## src/rtl/register_file_8x32_pkg.sv

```systemverilog
`default_nettype none
// ============================================================================
// Module   : register_file_8x32_pkg
// Purpose  : Shared sizing constants and reset value for the 8x32 register
//            file and its storage sub-module.
// Ports    : none (package)
// Revision : 1.0 - initial release
// ============================================================================
package register_file_8x32_pkg;

  localparam int REGFILE_DATA_W   = 32;
  localparam int REGFILE_ADDR_W   = 3;
  localparam int REGFILE_NUM_REGS = 8;

  // Value every register takes on reset.
  localparam logic [REGFILE_DATA_W-1:0] REGFILE_RESET_VAL = '0;

endpackage : register_file_8x32_pkg
`default_nettype wire

```

## src/rtl/register_file_8x32_register_en.sv

```systemverilog
`default_nettype none
// ============================================================================
// Module   : register_en
// Purpose  : DATA_WIDTH-bit storage register with load enable and
//            synchronous active-high reset. Reset wins over en.
// Ports    : clk   - clock, rising edge
//            reset - synchronous active-high reset
//            en    - load enable
//            d     - data in
//            q     - registered data out
// Revision : 1.0 - initial release
// ============================================================================
module register_en
  import register_file_8x32_pkg::*;
#(
  parameter int DATA_WIDTH = REGFILE_DATA_W
) (
  input  logic                  clk,
  input  logic                  reset,
  input  logic                  en,
  input  logic [DATA_WIDTH-1:0] d,
  output logic [DATA_WIDTH-1:0] q
);

  always_ff @(posedge clk) begin
    if (reset) begin
      q <= DATA_WIDTH'(REGFILE_RESET_VAL);
    end else if (en) begin
      q <= d;
    end
  end

endmodule : register_en
`default_nettype wire

```

## src/rtl/register_file_8x32.sv

```systemverilog
`default_nettype none
// ============================================================================
// Module   : register_file_8x32
// Purpose  : Eight-entry register file, one synchronous write port and two
//            combinational read ports. Write address decode is internal.
//            Optional macro REGFILE_WRITE_BYPASS_EN forwards wData to a read
//            port in the same cycle when it addresses the register being
//            written (reset low, we high). Without it, reads show stored
//            contents only (old value during the write cycle).
// Ports    : clk            - clock, rising edge
//            reset          - synchronous active-high reset, clears all regs
//            we             - write enable
//            wAddr / wData  - write address / data
//            rAddr0/rAddr1  - read addresses
//            rData0/rData1  - read data
// Revision : 1.0 - initial release
// ============================================================================
module register_file_8x32
  import register_file_8x32_pkg::*;
#(
  parameter int DATA_WIDTH = REGFILE_DATA_W,
  parameter int ADDR_WIDTH = REGFILE_ADDR_W
) (
  input  logic                  clk,
  input  logic                  reset,
  input  logic                  we,
  input  logic [ADDR_WIDTH-1:0] wAddr,
  input  logic [DATA_WIDTH-1:0] wData,
  input  logic [ADDR_WIDTH-1:0] rAddr0,
  input  logic [ADDR_WIDTH-1:0] rAddr1,
  output logic [DATA_WIDTH-1:0] rData0,
  output logic [DATA_WIDTH-1:0] rData1
);

  // One-hot (or all-zero) register enables; gating by we keeps X on wAddr
  // from reaching any enable while writes are off.
  logic [REGFILE_NUM_REGS-1:0] to_reg;
  logic [DATA_WIDTH-1:0]       regs [REGFILE_NUM_REGS];

  generate
    for (genvar i = 0; i < REGFILE_NUM_REGS; i++) begin : g_reg
      assign to_reg[i] = we & (wAddr == ADDR_WIDTH'(i));

      register_en #(
        .DATA_WIDTH (DATA_WIDTH)
      ) u_reg (
        .clk   (clk),
        .reset (reset),
        .en    (to_reg[i]),
        .d     (wData),
        .q     (regs[i])
      );
    end
  endgenerate

  // 8:1 read muxes.
  logic [DATA_WIDTH-1:0] stored0;
  logic [DATA_WIDTH-1:0] stored1;

  assign stored0 = regs[rAddr0];
  assign stored1 = regs[rAddr1];

`ifdef REGFILE_WRITE_BYPASS_EN
  // Write-through forwarding, independent per port.
  logic fwd0;
  logic fwd1;

  assign fwd0   = we & ~reset & (rAddr0 == wAddr);
  assign fwd1   = we & ~reset & (rAddr1 == wAddr);
  assign rData0 = fwd0 ? wData : stored0;
  assign rData1 = fwd1 ? wData : stored1;
`else
  assign rData0 = stored0;
  assign rData1 = stored1;
`endif

endmodule : register_file_8x32
`default_nettype wire

```

## config.mk

```make
export PLATFORM = asap7
export DESIGN_NAME = register_file_8x32
export DESIGN_NICKNAME = d
export VERILOG_FILES = /design/src/rtl/register_file_8x32_pkg.sv /design/src/rtl/register_file_8x32_register_en.sv /design/src/rtl/register_file_8x32.sv
export SDC_FILE = /design/constraint.sdc
export NUM_CORES = 1
export LEC_CHECK = 0
export ABC_AREA = 1
export BUFFER_PORTS_ARGS = -buffer_cell BUFx2_ASAP7_75t_R
export CAP_MARGIN = 0
export CORE_UTILIZATION = 45
export CORNER = TC
export CTS_CLUSTER_SIZE = 10
export DETAILED_ROUTE_END_ITERATION = 8
export PLACE_DENSITY = 0.71
export REMOVE_ABC_BUFFERS = 1
export SYNTH_ARGS = -nofsm -noshare
export SYNTH_HDL_FRONTEND = slang
export SYNTH_SLANG_ARGS = --single-unit
```

## constraint.sdc

```tcl
# times in ps, capacitances in fF
create_clock -name clk -period 230 [get_ports clk]
set_input_delay 46 -clock clk [delete_from_list [all_inputs] [get_ports clk]]
set_output_delay 46 -clock clk [all_outputs]
set_load 2 [all_outputs]
```

Word level (Yosys, flattened, before mapping)
Cells that the tools add are included.
{"block": "word_totals", "elab_cells": 34, "reg_bits": 256, "in_bits": 44, "out_inout_bits": 64}
{"block": "op_classes", "mux": 6, "eq_ne": 7, "reduce_logical": 1, "bitwise_logic": 10, "magnitude_cmp": 2}
{"cell": "32-bit binary-select mux with 3-bit select", "count": 2}
{"cell": "32-bit two-way mux", "count": 4}
{"cell": "3-bit equality test, second input constant", "count": 4}
{"cell": "1-bit AND", "count": 8}
{"cell": "4-bit >= comparator, second input constant", "count": 2}
{"cell": "3-bit inverter with 4-bit output", "count": 2}
{"cell": "3-bit by 2-bit equality test with 1-bit output, second input constant", "count": 2}
{"cell": "3-bit by 1-bit equality test with 1-bit output, second input constant", "count": 1}
{"cell": "3-bit logical NOT", "count": 1}

Longest topological paths before layout
Gate-level depths: netlist of run 1.
{"block": "logic_depth", "word_depth": 4, "ltp_mapped": 7}

Modules after synthesis
From an unflattened synthesis of run 1, not the netlist that was laid out.
{"block": "unflattened", "hier_cells": 2451, "area_unflattened_um2": 318.515}
{"mod": "register_en", "instances": 8, "seq_area_each_um2": 9.331, "cells_per_inst": 172, "area_per_inst_um2": 25.661}
{"mod": "register_file_8x32", "instances": 1, "seq_area_each_um2": 0.000, "cells_per_inst": 1075, "area_per_inst_um2": 113.228}

Worst setup path after synthesis of run 1
Ideal clock, no wire load.
{"block": "synth_timing", "path_kind": "input-to-output", "start": "input port rAddr0[0]", "end": "output port rData0[1]", "setup_slack_ps": 0.0, "cell_stages": 7, "required_ps": 184.0, "arrival_ps": 184.0, "n_path_buf": 3, "cell_sequence": "BUFx3 > BUFx4f > BUFx3 > NAND2x1 > AOI21x1 > OAI21x1 > NAND2x1"}
{"block": "synth_via", "elab_chain_cells": 4}
{"item": "start, declared", "line_no": "register_file_8x32.sv:29", "text": "input logic [ADDR_WIDTH-1:0] rAddr0,"}
{"item": "3-bit inverter with 4-bit output (not written as such)", "line_no": "register_file_8x32.sv:60", "text": "assign stored0 = regs[rAddr0];"}
{"item": "32-bit binary-select mux with 3-bit select", "line_no": "register_file_8x32.sv:60"}
{"item": "32-bit two-way mux (not written as such) (2 in a row)", "line_no": "register_file_8x32.sv:60"}
{"item": "end, declared", "line_no": "register_file_8x32.sv:31", "text": "output logic [DATA_WIDTH-1:0] rData0,"}
Every way passes these cells. The select of a mux whose other input is x is not followed.

Final worst setup path of run 1
{"block": "layout_timing", "start": "register g_reg[5].u_reg.q[29]", "end": "output port rData1[29]"}
{"block": "layout_via", "elab_chain_cells": 3}
{"item": "start, declared", "line_no": "register_file_8x32_register_en.sv:22", "text": "output logic [DATA_WIDTH-1:0] q"}
{"item": "start signal, assigned", "line_no": "register_file_8x32_register_en.sv:27", "text": "q <= DATA_WIDTH'(REGFILE_RESET_VAL);"}
{"item": "32-bit binary-select mux with 3-bit select", "line_no": "register_file_8x32.sv:61", "text": "assign stored1 = regs[rAddr1];"}
{"item": "32-bit two-way mux (not written as such) (2 in a row)", "line_no": "register_file_8x32.sv:61"}
{"item": "end, declared", "line_no": "register_file_8x32.sv:32", "text": "output logic [DATA_WIDTH-1:0] rData1"}
Every way passes these cells. The select of a mux whose other input is x is not followed.

==> results of run 1 <==
==> where the power goes <==
| part | switching, mW | leakage [nW] | internal, mW | total, mW |
|---|---|---|---|---|
| Clock | 0.545 | 14.3 | 0.820 | 1.36 |
| Sequential | 0.0209 | 56.4 | 1.38 | 1.40 |
| Combinational | 0.461 | 220 | 0.278 | 0.740 |
| Total | 1.03 | 291 | 2.47 | 3.50 |
==> path summary, 6_finish.rpt <==
check,start,to,cells past startpoint
max,g_reg[5].u_reg.q[29],rData1[29],5
min,reset,g_reg[2].u_reg.q[6],3
max reg2reg,g_reg[4].u_reg.q[21],g_reg[4].u_reg.q[21],3
min reg2reg,g_reg[2].u_reg.q[29],g_reg[2].u_reg.q[29],2
==> layout make-up <==
| type | count | area (um2) | share of cell area (%) |
|---|---|---|---|
| Sequential cell | 256 | 74.6 | 24.5 |
| Timing Repair Buffer | 304 | 34.1 | 11.2 |
| Multi-Input combinational cell | 1703 | 168 | 55.3 |
| Clock inverter | 2 | 0.219 | 0.0719 |
| Clock buffer | 29 | 8.86 | 2.91 |
| Inverter | 239 | 13.0 | 4.27 |
| Tap cell | 180 | 5.25 | 1.72 |
==> metrics by stage <==
step                      setup slack [ps]  hold WS [ps]  power, mW  instance area [um2]
after floorplan                       -744          40.7       1.90                  254
after global placement               -46.7          65.5       2.14                  291
after detailed placement             -48.8          65.8       2.15                  291
after CTS                            -79.3         0.945       3.50                  303
after global routing                 -84.6          3.42       3.58                  304
final                                -71.2          5.39       3.50                  304
==> cell usage after synthesis <==
master,number
AOI21x1_ASAP7_75t_R,384
NAND2x1_ASAP7_75t_R,323
DFFHQNx1_ASAP7_75t_R,256
OAI21x1_ASAP7_75t_R,256
INVx1_ASAP7_75t_R,231
AO21x1_ASAP7_75t_R,224
OR3x1_ASAP7_75t_R,224
NOR2x1_ASAP7_75t_R,129
AND2x2_ASAP7_75t_R,128
BUFx3_ASAP7_75t_R,117
BUFx2_ASAP7_75t_R,104
OA21x2_ASAP7_75t_R,32
INVx2_ASAP7_75t_R,5
BUFx6f_ASAP7_75t_R,4
INVx3_ASAP7_75t_R,3
NAND2x2_ASAP7_75t_R,2
BUFx4f_ASAP7_75t_R,1
NOR2x2_ASAP7_75t_R,1
==> what timing repair did <==
action / in CTS / in global routing
resized for setup: 186 / 31
hold endpoints to repair: 9 / 0
endpoints found under the setup margin: 64 / 64
pin swaps: 102 / 74
setup buffers: 6 / 9
hold buffers: 2 / 0
==> critical path: cells and delay by family, from the launching register on <==
kind / cells / cell delay [ps]
DFF: 1 / 57
and+or+nand+nor: 3 / 63
AOI/OAI and AO/OA: 1 / 12
buffers and inverters: 1 / 24
==> layer usage <==
metal / share of wire (%) / wire length (um) / vias up
M4: 11 / 740 / 157
M3: 50 / 3500 / 1358
M2: 36 / 2520 / 11780
M1: - / - / 8143
M7: 0 / 0 / -
M5: 2.4 / 169 / 2
M6: 0.014 / 1 / 0
==> logic make-up (layout without fill, tap and decap cells) <==
logic type             count (synthesis)  after routing
AOI/OAI and AO/OA                    896            896
and+or+nand+nor                      807            807
buffers and inverters                465            574
DFF                                  256            256
==> placed cells by master (no fill, tap or decap), types with 2 or more instances in the layout <==
master	netlist	final
NAND2x2_ASAP7_75t_R	2	2
BUFx3_ASAP7_75t_R	117	154
DFFHQNx1_ASAP7_75t_R	256	256
BUFx10_ASAP7_75t_R	0	6
AND2x2_ASAP7_75t_R	128	128
INVx2_ASAP7_75t_R	5	160
INVx1_ASAP7_75t_R	231	73
BUFx2_ASAP7_75t_R	104	42
NAND2x1_ASAP7_75t_R	323	323
BUFx6f_ASAP7_75t_R	4	96
BUFx16f_ASAP7_75t_R	0	26
INVx3_ASAP7_75t_R	3	5
INVx4_ASAP7_75t_R	0	2
BUFx8_ASAP7_75t_R	0	4
NOR2x1_ASAP7_75t_R	129	129
OAI21x1_ASAP7_75t_R	256	256
OA21x2_ASAP7_75t_R	32	32
AOI21x1_ASAP7_75t_R	384	384
OR3x1_ASAP7_75t_R	224	224
AO21x1_ASAP7_75t_R	224	224
BUFx24_ASAP7_75t_R	0	5
==> flow_results.org, run 1 <==
** Synthesis
- Adder-cell share of the synthesized area :: 0%
- Synthesis inferred 256 register bits.
- Top area cells in the synthesized netlist :: DFFHQNx1_ASAP7_75t_R, AOI21x1_ASAP7_75t_R, OAI21x1_ASAP7_75t_R, NAND2x1_ASAP7_75t_R, AO21x1_ASAP7_75t_R
- After synthesis, the mean cell area works out to 0.112 um2.
- The synthesized design spends more area on one cell type than any other, namely DFFHQNx1_ASAP7_75t_R.
- The synthesized netlist devotes 35.8% of its cell area to compound gates.
- Sequential-to-total area share from yosys stat :: 27.4%
- By area, the combinational part of the netlist is dominated by compound AO/OA/AOI/OAI gates.
- In this run, distinct cell masters in the synthesized netlist total 18.
- Post-synthesis instance area :: 272 um2
- Number of standard cells after synthesis :: 2424
- Summed over its instances, the top area cell type makes up 27.4% of the synthesized netlist area.
- Of the total synthesized cell area, the portion taken by AND, OR, NAND and NOR gates is 26.0%.
- Synth Warn # :: 1
- The synthesized netlist devotes 0% of its cell area to XOR and XNOR gates.

** Clock network
- TritonCTS clock tree :: done
- In this run, CTS created clock tree buffers numbering 29.
- The cell sitting at the root of the clock tree is a BUFx8_ASAP7_75t_R.
- H-tree levels :: 1
- Clock slew at reported path FFs :: 11 ps
- Clock tree synthesis found a total of 256 sinks.
- Clock latency of the later-clocked register in the worst-skew pair :: 97 ps
- In this run the deepest clock path goes through 3 buffers.

** Global route
- Global route hottest layer :: M2
- M3 track utilization from global routing :: 25.0%
- In the global route stage, M2 resource usage came out at 27.6%.
- The total overflow left after global routing is 0.
- The number of global-route vias before repair is 19809.
- Global routing used 1.86% of the available M4 tracks.
- Global routing used 11.7% of the available tracks.
- Global-route wire length before repair :: 10.7 mm
- Pin count of the biggest net entering global routing :: 65

** Finish
- Counting the fill cells in the layout gives 3021.
- For this run, the share of the core covered by cells in the final layout is 51.1%.
- Flip-flop count of the largest register, all copies and words added :: 256
- Register with the most flip-flops :: g.u_reg.q
- Share of layout cells above drive strength 1 :: 26.2%
- The repair_antennas step left the layout with diodes totalling 0.
- Number of nets in the layout :: 2577
- Non-filler cells, final :: 2713
- Relative to the synthesized area, the layout overhead comes to 11.9%.
- Registers with the most flip-flops :: g.u_reg.q: 256 flops

** Run status
- Result of the run :: finished, violations left
- The final reports fail on setup timing.

** Hold path
- Min-Delay Path Class :: input port to flop

** Drt
- Dividing the detail-routed wire length by the instance count gives 2.56 um.
- Routed Antenna Nets :: 0
- Across all layers, the routed design uses 21440 vias.
- DRC :: 0
- The pre-antenna-repair detailed-routing pass consisted of 4 iterations.
- After detailed routing, the number of vias per cell comes to 7.90.
- Initial detailed-routing violation count :: 423
- The routed design has 6.94 mm of wire.

** Placement
- Counting tap cells, the placed design contains a total of 2665 instances.
- Count of port buffers added during placement :: 107
- Final GP Congestion :: 0.587
- Detailed Place HPWL :: 4.74 mm

** STA
- Final clock skew :: 0 ps
- Shortest clock period the worst path allows after layout :: 301 ps
- Post-route clock period utilization :: 131%
- Remaining max-slew budget at the tightest pin :: 69.5%
- The count of endpoints failing hold in the final timing report was 0.
- Based on the critical path, the design can be clocked at up to 3.32 GHz.
- Setup repair after global routing could not meet its margin everywhere.
- The final number of max-transition violations is 0.
- Number of setup violations in the final report :: 64
- Actual slew at the worst max-slew pin :: 97.6 ps
- Final setup margin :: -71.2 ps
- Final setup TNS :: -4121 ps

** Power
- The worst-case IR drop observed on VDD is 6140 uV.
- For this design the static power due to leakage is 291 nW.
- Power per cell area :: 11500 nW/um2

** Die
- Chip width :: 26.6 um
- Initial core utilization :: 45.7%
- The core region is 596 um2.
- # IOs :: 108
- Cell row count :: 90
- Die Span Y :: 26.6 um
- The die covers 707 um2.

** Worst setup path
- Setup slack on the worst reg-to-reg path comes out at 96 ps.
- Along the worst path, the maximum fanout reaches 3.
- The slowest stage of the critical path is the DFFHQNx1_ASAP7_75t_R cell.
- Signal arrival time at the worst endpoint :: 255 ps
- STA classifies the critical path startpoint as a flop.
- Critical path class :: flop to output pin
- Largest incremental delay on the critical path :: 57 ps
- The critical path goes through AND2x2 -> NOR2x1 -> OAI21x1 -> NAND2x1 -> BUFx3.
- Data required time of the worst path :: 184 ps
- Worst Setup End Kind :: output pin

** Flow run
- Across the run, the number of max-cap violations was 0.
Power figures use the tool's default switching activity.
==> run 2, diff against run 1 <==
Settings changed: ABC_AREA 1 to not set.
==> run 2 against run 1 <==
Effect of this change:
- the run still ends with setup timing unresolved
- clock skew did not move
- largest cell class unchanged
- critical path depth fell by 1
- sequential share of layout area rose by 6.2 points
- cell count fell by 24%
- highest routed layer is now M5
- worst hold slack improved by 3.7 ps
- global-route usage fell by 1.0 points
- critical endpoint is now rData1[21]
- design area fell by 20%
- clock power barely moved
- core utilization rose by 1.7 points
- first-iteration DRC count fell by 3.8%
==> flow_results.org, run 2 <==
** Run status
- Result of the run :: finished, violations left
- Failing checks :: setup timing

** STA
- Final hold violation count :: 0
- Based on the critical path, the design can be clocked at up to 3.13 GHz.
- The final number of max-transition violations was 0.
- Shortest clock period the worst path allows after layout :: 319 ps
- Clock skew on the completed layout was measured at 0 ps.
- Setup violations remaining at the end of the flow were counted as 64.
- Final setup margin :: -89.4 ps
- Measured against its own limit, the worst slew margin works out to 76.5%.
- Setup repair after global routing could not meet its margin everywhere.
- Post-route clock period utilization :: 139%
- At the pin with the least slew margin, the transition time is 75.1 ps.

** Worst setup path
- For the worst flop-to-flop path, the logic depth is 4.
- Along the worst path, the maximum fanout reaches 3.
- Reg-to-reg endpoint :: g_reg[1].u_reg.q[12]
- The critical path is of the flop to output pin type.
- The worst register-to-register path begins at g_reg[1].u_reg.q[12].
- Data required time of the worst path :: 184 ps
- Kind of start point of the critical path :: flop
- Signal arrival time at the worst endpoint :: 273 ps
- Launch point of the critical path :: g_reg[1].u_reg.q[21]
- The worst register-to-register path has a setup slack of 77 ps.
- The worst setup path is captured at an output pin.

** Finish
- Register with the most flip-flops :: g.u_reg.q
- In the final layout, the registers with the most flip-flops are g.u_reg.q: 256 flops.
- Share of layout cells above drive strength 1 :: 48.5%
- The library cell used most frequently in the layout, excluding fill and tap cells, is NAND2x1_ASAP7_75t_R.
- Commonest cells after routing, fill and taps aside :: NAND2x1_ASAP7_75t_R, OA211x2_ASAP7_75t_R, DFFHQNx1_ASAP7_75t_R
- Number of nets in the layout :: 1944
- Compared with the post-synthesis result, the final layout area differs by 15.5%.
- With fillers left out, the area of the finished cells amounts to 243 um2.
- The repair_antennas step left the layout with diodes totalling 0.
- The register with the most flip-flops in the layout has 256 of them.

** Synthesis
- The cell area that synthesis handed to floorplanning was 210 um2.
- By instance count, the leading cell after synthesis is NAND2x1_ASAP7_75t_R.
- Of the post-synthesis cell area, the dominant cell type holds 35.5%.
- Area fraction in compound gates after synthesis :: 28.4%
- By count the netlist is led by NAND2x1_ASAP7_75t_R, OA211x2_ASAP7_75t_R, DFFHQNx1_ASAP7_75t_R, INVx1_ASAP7_75t_R, BUFx2_ASAP7_75t_R.
- Summing the areas of all xor and xnor instances in the mapped netlist gives 0% of the synthesized area.
- For this run, the number of Yosys warnings is 1.
- In the synthesized netlist the dominant register cell turns out to be DFFHQNx1_ASAP7_75t_R.
- Sequential-to-total area share from yosys stat :: 35.5%
- Of all flip-flops after synthesis, the portion carrying an async set or reset was 0%.
- Flip-flop and latch count after synthesis :: 256
- Simple-gate portion of the synthesized area :: 25.2%
- The cell count after synthesis came out at 1662.
- Dividing the synthesized area by the synthesized cell count gives 0.127 um2.
- By area, the combinational part of the netlist is dominated by compound AO/OA/AOI/OAI gates.
- Summing the areas of all fa, ha and maj instances in the mapped netlist gives 0% of the synthesized area.
- Top area cells in the synthesized netlist :: DFFHQNx1_ASAP7_75t_R, OA211x2_ASAP7_75t_R, NAND2x1_ASAP7_75t_R, BUFx2_ASAP7_75t_R, OR4x1_ASAP7_75t_R
- Number of distinct library cells after synthesis :: 14
- Summed over all instances, the cell type with the most area after synthesis is DFFHQNx1_ASAP7_75t_R.

** Power
- Comb power frac :: 17.3%
- Switching component of the power :: 0.847 mW
- Int Power :: 2.51 mW
- IR analysis of the VDD net gives a maximum drop of 8370 uV.
- In this run, the clock network consumes 39.8% of the power.
- Total power :: 3.36 mW
- For this design the static power due to leakage is 253 nW.
- Power per cell area :: 13800 nW/um2
- Sequential share of power :: 42.9%
- Switching share of power :: 25.2%

** Global route
- The number of global-route vias before repair came to 15079.
- The first global-routing pass estimated 7.84 mm of wire.
- Grt ovf :: 0
- Entering global routing, the biggest net connects 49 pins.
- Global routing used 10.7% of the available tracks across all layers.

** Die
- Once the floorplan was initialized, standard cells occupied 45.7% of the core.
- Chip width :: 23.6 um
- 108 I/O pins were placed.
- The floorplan step defined a die boundary enclosing 558 um2.
- In this run the standard cell core region covers 461 um2.
- Die Span Y :: 23.6 um
- After floorplanning, the core was divided into 79 placement rows.

** Hold path
- The worst hold path was traced through 3 stages.
- The worst hold path begins at wData[24].
- The min-delay analysis places its worst path in the category input port to flop.
- The path with the worst hold slack has its endpoint at g_reg[1].u_reg.q[24].

** Drt
- Routed Antenna Nets :: 0
- First-pass DRT Iterations :: 4
- Detail-routed via count per cell :: 8.15
- After the first detailed-routing iteration, the DRC count stood at 407.
- Vias :: 16770
- DRC :: 0
- After detailed routing, the total wire length is 5.11 mm.
- After detailed routing, the average wire length per cell comes to 2.48 um.

** Placement
- The count of buffers added on input and output ports is 107.
- The wire-length estimate of the detail-placed layout is 3.30 mm.
- Before CTS, the worst setup slack after placement is -60.4 ps.
- The congestion estimate from routability-driven global placement came to 0.593.
- Summing all placed instances gives a cell area of 220 um2.

** Clock network
- TritonCTS built the clock tree.
- Clock slew at reported path FFs :: 12 ps
- CTS built an H-tree with a depth of 1.
- The clock passes through at most 3 buffers.
- The tree is rooted in a BUFx8_ASAP7_75t_R.
- Clock sink count :: 256
- Clock latency of the later-clocked register in the worst-skew pair :: 96 ps
- The number of clock buffers added by TritonCTS is 29.

** Flow run
- Max Cap Violations :: 0
==> run 2: changes by cell type after synthesis, moves of 20 or more <==
cell / before / now
BUFx12f_ASAP7_75t_R: 0 / 20
NAND2x1_ASAP7_75t_R: 323 / 514
OR3x1_ASAP7_75t_R: 224 / 4
BUFx3_ASAP7_75t_R: 117 / 28
AO21x1_ASAP7_75t_R: 224 / 0
INVx1_ASAP7_75t_R: 231 / 134
OA21x2_ASAP7_75t_R: 32 / 0
NOR2x1_ASAP7_75t_R: 129 / 4
AOI21x1_ASAP7_75t_R: 384 / 0
OA211x2_ASAP7_75t_R: 0 / 512
OAI21x1_ASAP7_75t_R: 256 / 0
AND2x2_ASAP7_75t_R: 128 / 4
OR4x1_ASAP7_75t_R: 0 / 67
==> run 2: metrics by stage <==
stage / hold WS, ps / TNS (ps) / cells / util, %
after floorplan: 65.4 / -88596 / 1496 / -
after global placement: 82.1 / -4792 / 1867 / 47.7
after detailed placement: 81.7 / -5070 / 1867 / 47.7
after CTS: 4.98 / -5651 / 2040 / 52.4
after global routing: 5.59 / -6040 / 2057 / 52.8
final: 9.14 / -5421 / 2057 / 52.8
==> run 2: critical path, stage by stage, from the launching register on <==
cell	delay (ps)
DFFHQNx1_ASAP7_75t_R	64
NAND2x1_ASAP7_75t_R	12
OA211x2_ASAP7_75t_R	36
OR4x1_ASAP7_75t_R	41
BUFx3_ASAP7_75t_R	23
==> run 2: power by group through the flow <==
| stage | clock (mW) | sequential [mW] | combinational, mW |
|---|---|---|---|
| 6_report | 1.34 | 1.44 | 0.582 |
| 5_1_grt | 1.39 | 1.44 | 0.608 |
| 4_1_cts | 1.34 | 1.44 | 0.577 |
| 3_5_place_dp | 0 | 1.48 | 0.513 |
| 3_3_place_gp | 0 | 1.48 | 0.509 |
| 2_1_floorplan | 0 | 1.47 | 0.309 |
==> run 2: worst max-delay path by stage <==
| stage | endpoint | slack, ps | cells past startpoint |
|---|---|---|---|
| 2_1_floorplan | g_reg[0].u_reg.q[0] | -339 | 2 |
| 5_1_grt | rData1[29] | -99 | 4 |
| 3_5_place_dp | rData1[21] | -60 | 6 |
| 4_1_cts | rData1[29] | -95 | 4 |
| 3_3_place_gp | rData1[6] | -60 | 7 |
| 6_report | rData1[21] | -89 | 4 |
==> run 2: cell type report <==
type                            count  area [um2]
Fill cell                        2313         218
Multi-Input combinational cell   1106         113
Sequential cell                   256        74.6
Timing Repair Buffer              373        36.3
Clock buffer                       29        8.86
Inverter                          134        5.90
Tap cell                          158        4.61
Clock inverter                      1      0.0729
==> run 2: what timing repair did <==
action                                  CTS  global route
endpoints found under the hold margin   256             0
hold buffers                             32             0
pin swaps                               372           142
setup buffers                           111            17
endpoints found under the setup margin   64            64
resized for setup                        64             0
==> run 2: logic make-up (layout without fill, tap and decap cells) <==
| kind of cell | Yosys count | after routing |
|---|---|---|
| flops | 256 | 256 |
| simple gates | 594 | 594 |
| buf+inv | 300 | 537 |
| compound gates | 512 | 512 |
==> run 2: layer usage <==
layer / GRT usage [%] / vias to the layer above / wire (um)
M6: 0 / 0 / 0
M3: 22.3 / 1022 / 2540
M7: 0 / - / 0
M1: - / 6321 / -
M4: 1.68 / 116 / 508
M5: 2.00 / 0 / 128
M2: 25.7 / 9311 / 1930
==> run 3, diff against run 2 <==
==> constraint.sdc (replaced) <==
# times in ps, capacitances in fF
create_clock -name clk -period 230 [get_ports clk]
set_input_delay 46 -clock clk [delete_from_list [all_inputs] [get_ports clk]]
set_output_delay 46 -clock clk [all_outputs]
set_load 1 [all_outputs]
==> run 3 against run 2 <==
Effect of this change:
- the run still ends with setup timing unresolved
- sequential share of layout area up 0.30 points
- first-iteration DRC count up 8.1%
- largest power group unchanged
- critical path type unchanged
- setup slack worse by 1.1 ps
- critical endpoint is now rData0[29]
- cell count down 0.97%
- clock skew unchanged
- design area down 0.96%
- combinational power down 3.8%
==> flow_results.org, run 3 (synthesis results as in run 2) <==
** Placement
- Total cell area at the placement stage :: 217 um2
- OpenSTA, run right after detailed placement, puts the worst setup slack at -55.8 ps.
- After legalization and detailed placement, the total HPWL measured 3.25 mm.
- Final GP Congestion :: 0.589
- In this run, placement finished with an instance count of 1843.
- Port buffering added 107 buffers.

** Die
- Pin placement for this block handled 108 I/O pins.
- Chip width :: 23.6 um
- Die Span Y :: 23.6 um
- The core region is 461 um2.
- The die covers 558 um2.
- Once the floorplan was initialized, standard cells occupied 45.7% of the core.
- Cell row count :: 79

** STA
- Across all setup checks in the final design, the least slack found is -90.5 ps.
- Unrepaired setup endpoints after global routing :: yes
- The worst path uses 139% of the clock period.
- Number of setup violations in the final report :: 64
- The count of endpoints failing hold in the final timing report was 0.
- Highest clock rate :: 3.12 GHz
- Remaining max-slew budget at the tightest pin :: 72.1%
- Final clock skew :: 0 ps
- The final number of max-transition violations was 0.
- Subtracting the final worst setup slack from the clock period gives 320 ps.
- After routing, the total negative slack on setup checks comes to -5349 ps.
- Actual slew at the worst max-slew pin :: 89.2 ps

** Power
- Comb power frac :: 16.8%
- The share of total power dissipated in the clock network is 40.0%.
- Cell internal power was estimated by the tool at 2.51 mW.
- After layout, the design draws a total of 3.34 mW.
- Per report_power, the sequential group accounts for 43.2% of the total.
- In this run the power spent charging and discharging nets is 0.829 mW.
- Power per cell area :: 13900 nW/um2
- Across the VDD grid, the largest voltage drop is 8280 uV.
- Switching share of power :: 24.9%
- In this run the static leakage power is 249 nW.

** Worst setup path
- R2r setup slk :: 73 ps
- Slowest stage cell on the critical path :: DFFHQNx1_ASAP7_75t_R
- Crit path buffers/inverters :: 1
- Data on the critical path arrives at its endpoint at 274 ps.
- The largest single stage delay on the critical path is 64 ps.
- In this run the critical register-to-register path is launched from g_reg[5].u_reg.q[29].
- Launch point of the critical path :: g_reg[7].u_reg.q[29]
- Kind of start point of the critical path :: flop
- Along the worst path, the maximum fanout reaches 3.
- The critical path goes through NAND2x1 -> OA211x2 -> OR4x1 -> BUFx3.
- The critical path is of the flop to output pin type.
- CP delay by family, top :: flip-flops
- Data required time of the worst path :: 184 ps
- STA classifies the critical path endpoint as an output pin.

** Global route
- After global routing the overflow that remains totals 0.
- The number of global-route vias before repair was 14799.
- Gr usage total :: 10.6%
- Pin count of the biggest net entering global routing :: 50
- The first global-routing pass estimated 7.76 mm of wire.

** Finish
- 0 antenna diodes ended up in the layout.
- The register with the most flip-flops in the layout has 256 of them.
- Commonest cells after routing, fill and taps aside :: NAND2x1_ASAP7_75t_R, OA211x2_ASAP7_75t_R, DFFHQNx1_ASAP7_75t_R
- Number of nets in the layout :: 1924
- Non-filler cells, final :: 2037
- Layout overhead on the synthesized area :: 14.4%
- The library cell used most frequently in the layout, excluding fill and tap cells, is NAND2x1_ASAP7_75t_R.
- Post-route cell area :: 241 um2
- Register with the most flip-flops :: g.u_reg.q
- In the final layout, the share of cells above drive strength 1 is 48.0%.
- Registers with the most flip-flops :: g.u_reg.q: 256 flops

** Hold path
- The tightest min-delay check is of the input port to flop type.
- Worst hold path startpoint :: wData[2]

** Drt
- Routed Antenna Nets :: 0
- Initial detailed-routing violation count :: 440
- The routed layout has 16652 vias.
- In the routed design, unresolved DRC markers number 0.
- Average detailed-routed wire length per instance :: 2.49 um
- The final layout contains routed wiring with a total length of 5.08 mm.
- Using the TritonRoute via totals, the vias-per-cell ratio works out to 8.17.
- Before antenna repair, the detailed router went through 4 iterations.

** Clock network
- TritonCTS built the clock tree.
- Clock sink count :: 256
- In this run, CTS created clock tree buffers numbering 29.
- Clk root buf :: BUFx8_ASAP7_75t_R
- The clock reaches the later pin of the worst-skew pair after 95 ps.
- In this run the number of H-tree levels came out at 1.
- Clock-pin slew was measured on the worst setup and hold paths at 12 ps.
- The clock passes through at most 3 buffers.

** Run status
- The checks that failed: setup timing.
- Result of the run :: finished, violations left

** Flow run
- The tool flagged a number of max-cap violations equal to 0.
## run 3: changes by cell type in the layout (fill, tap and decap cells not counted), sizes merged
cell  change
BUF      -20
## run 3: final cells by class
type	instances	area (um2)
clock buffers	29	8.86
clock inverters	1	0.0729
fillers	2330	220
inverters	134	5.90
multi-input cells	1106	113
flip-flops and latches	256	74.6
well taps	158	4.61
repair buffers	353	34.0
## run 3: repair_timing
action | 4_1_cts | 5_1_grt
hold buffers | 32 | 0
endpoints found under the setup margin | 64 | 64
setup buffers | 108 | 24
pin swaps | 358 | 161
hold endpoints to repair | 256 | 0
gates resized for setup | 64 | 0
## run 3: final timing paths
check,end,cells past startpoint
max,rData0[29],4
min,g_reg[5].u_reg.q[2],3
max reg2reg,g_reg[5].u_reg.q[29],4
min reg2reg,g_reg[2].u_reg.q[15],2
## run 3: stage by stage
step,hold WS (ps),util [%]
after global routing,5.42,52.3
final,9.56,52.3
after CTS,4.84,51.8
after global placement,82.5,47.1
after detailed placement,82.1,47.1
after floorplan,65.4,-
## run 3: worst min-delay path: cells and delay by family
family	cells	cell delay (ps)
AOI/OAI and AO/OA	1	33
buffers and inverters	2	39
## run 3: power by group through the flow
stage | logic, mW | registers [mW] | clock network [mW]
2_1_floorplan | 0.295 | 1.47 | 0
3_3_place_gp | 0.485 | 1.48 | 0
3_5_place_dp | 0.489 | 1.48 | 0
4_1_cts | 0.552 | 1.44 | 1.34
5_1_grt | 0.585 | 1.44 | 1.39
6_report | 0.560 | 1.44 | 1.33
## run 3: layer usage
| layer | global-route usage (%) | routed length (um) |
|---|---|---|
| M7 | 0 | 0 |
| M6 | 0 | 3 |
| M5 | 2.06 | 147 |
| M4 | 1.79 | 515 |
| M3 | 21.9 | 2520 |
| M2 | 25.6 | 1890 |
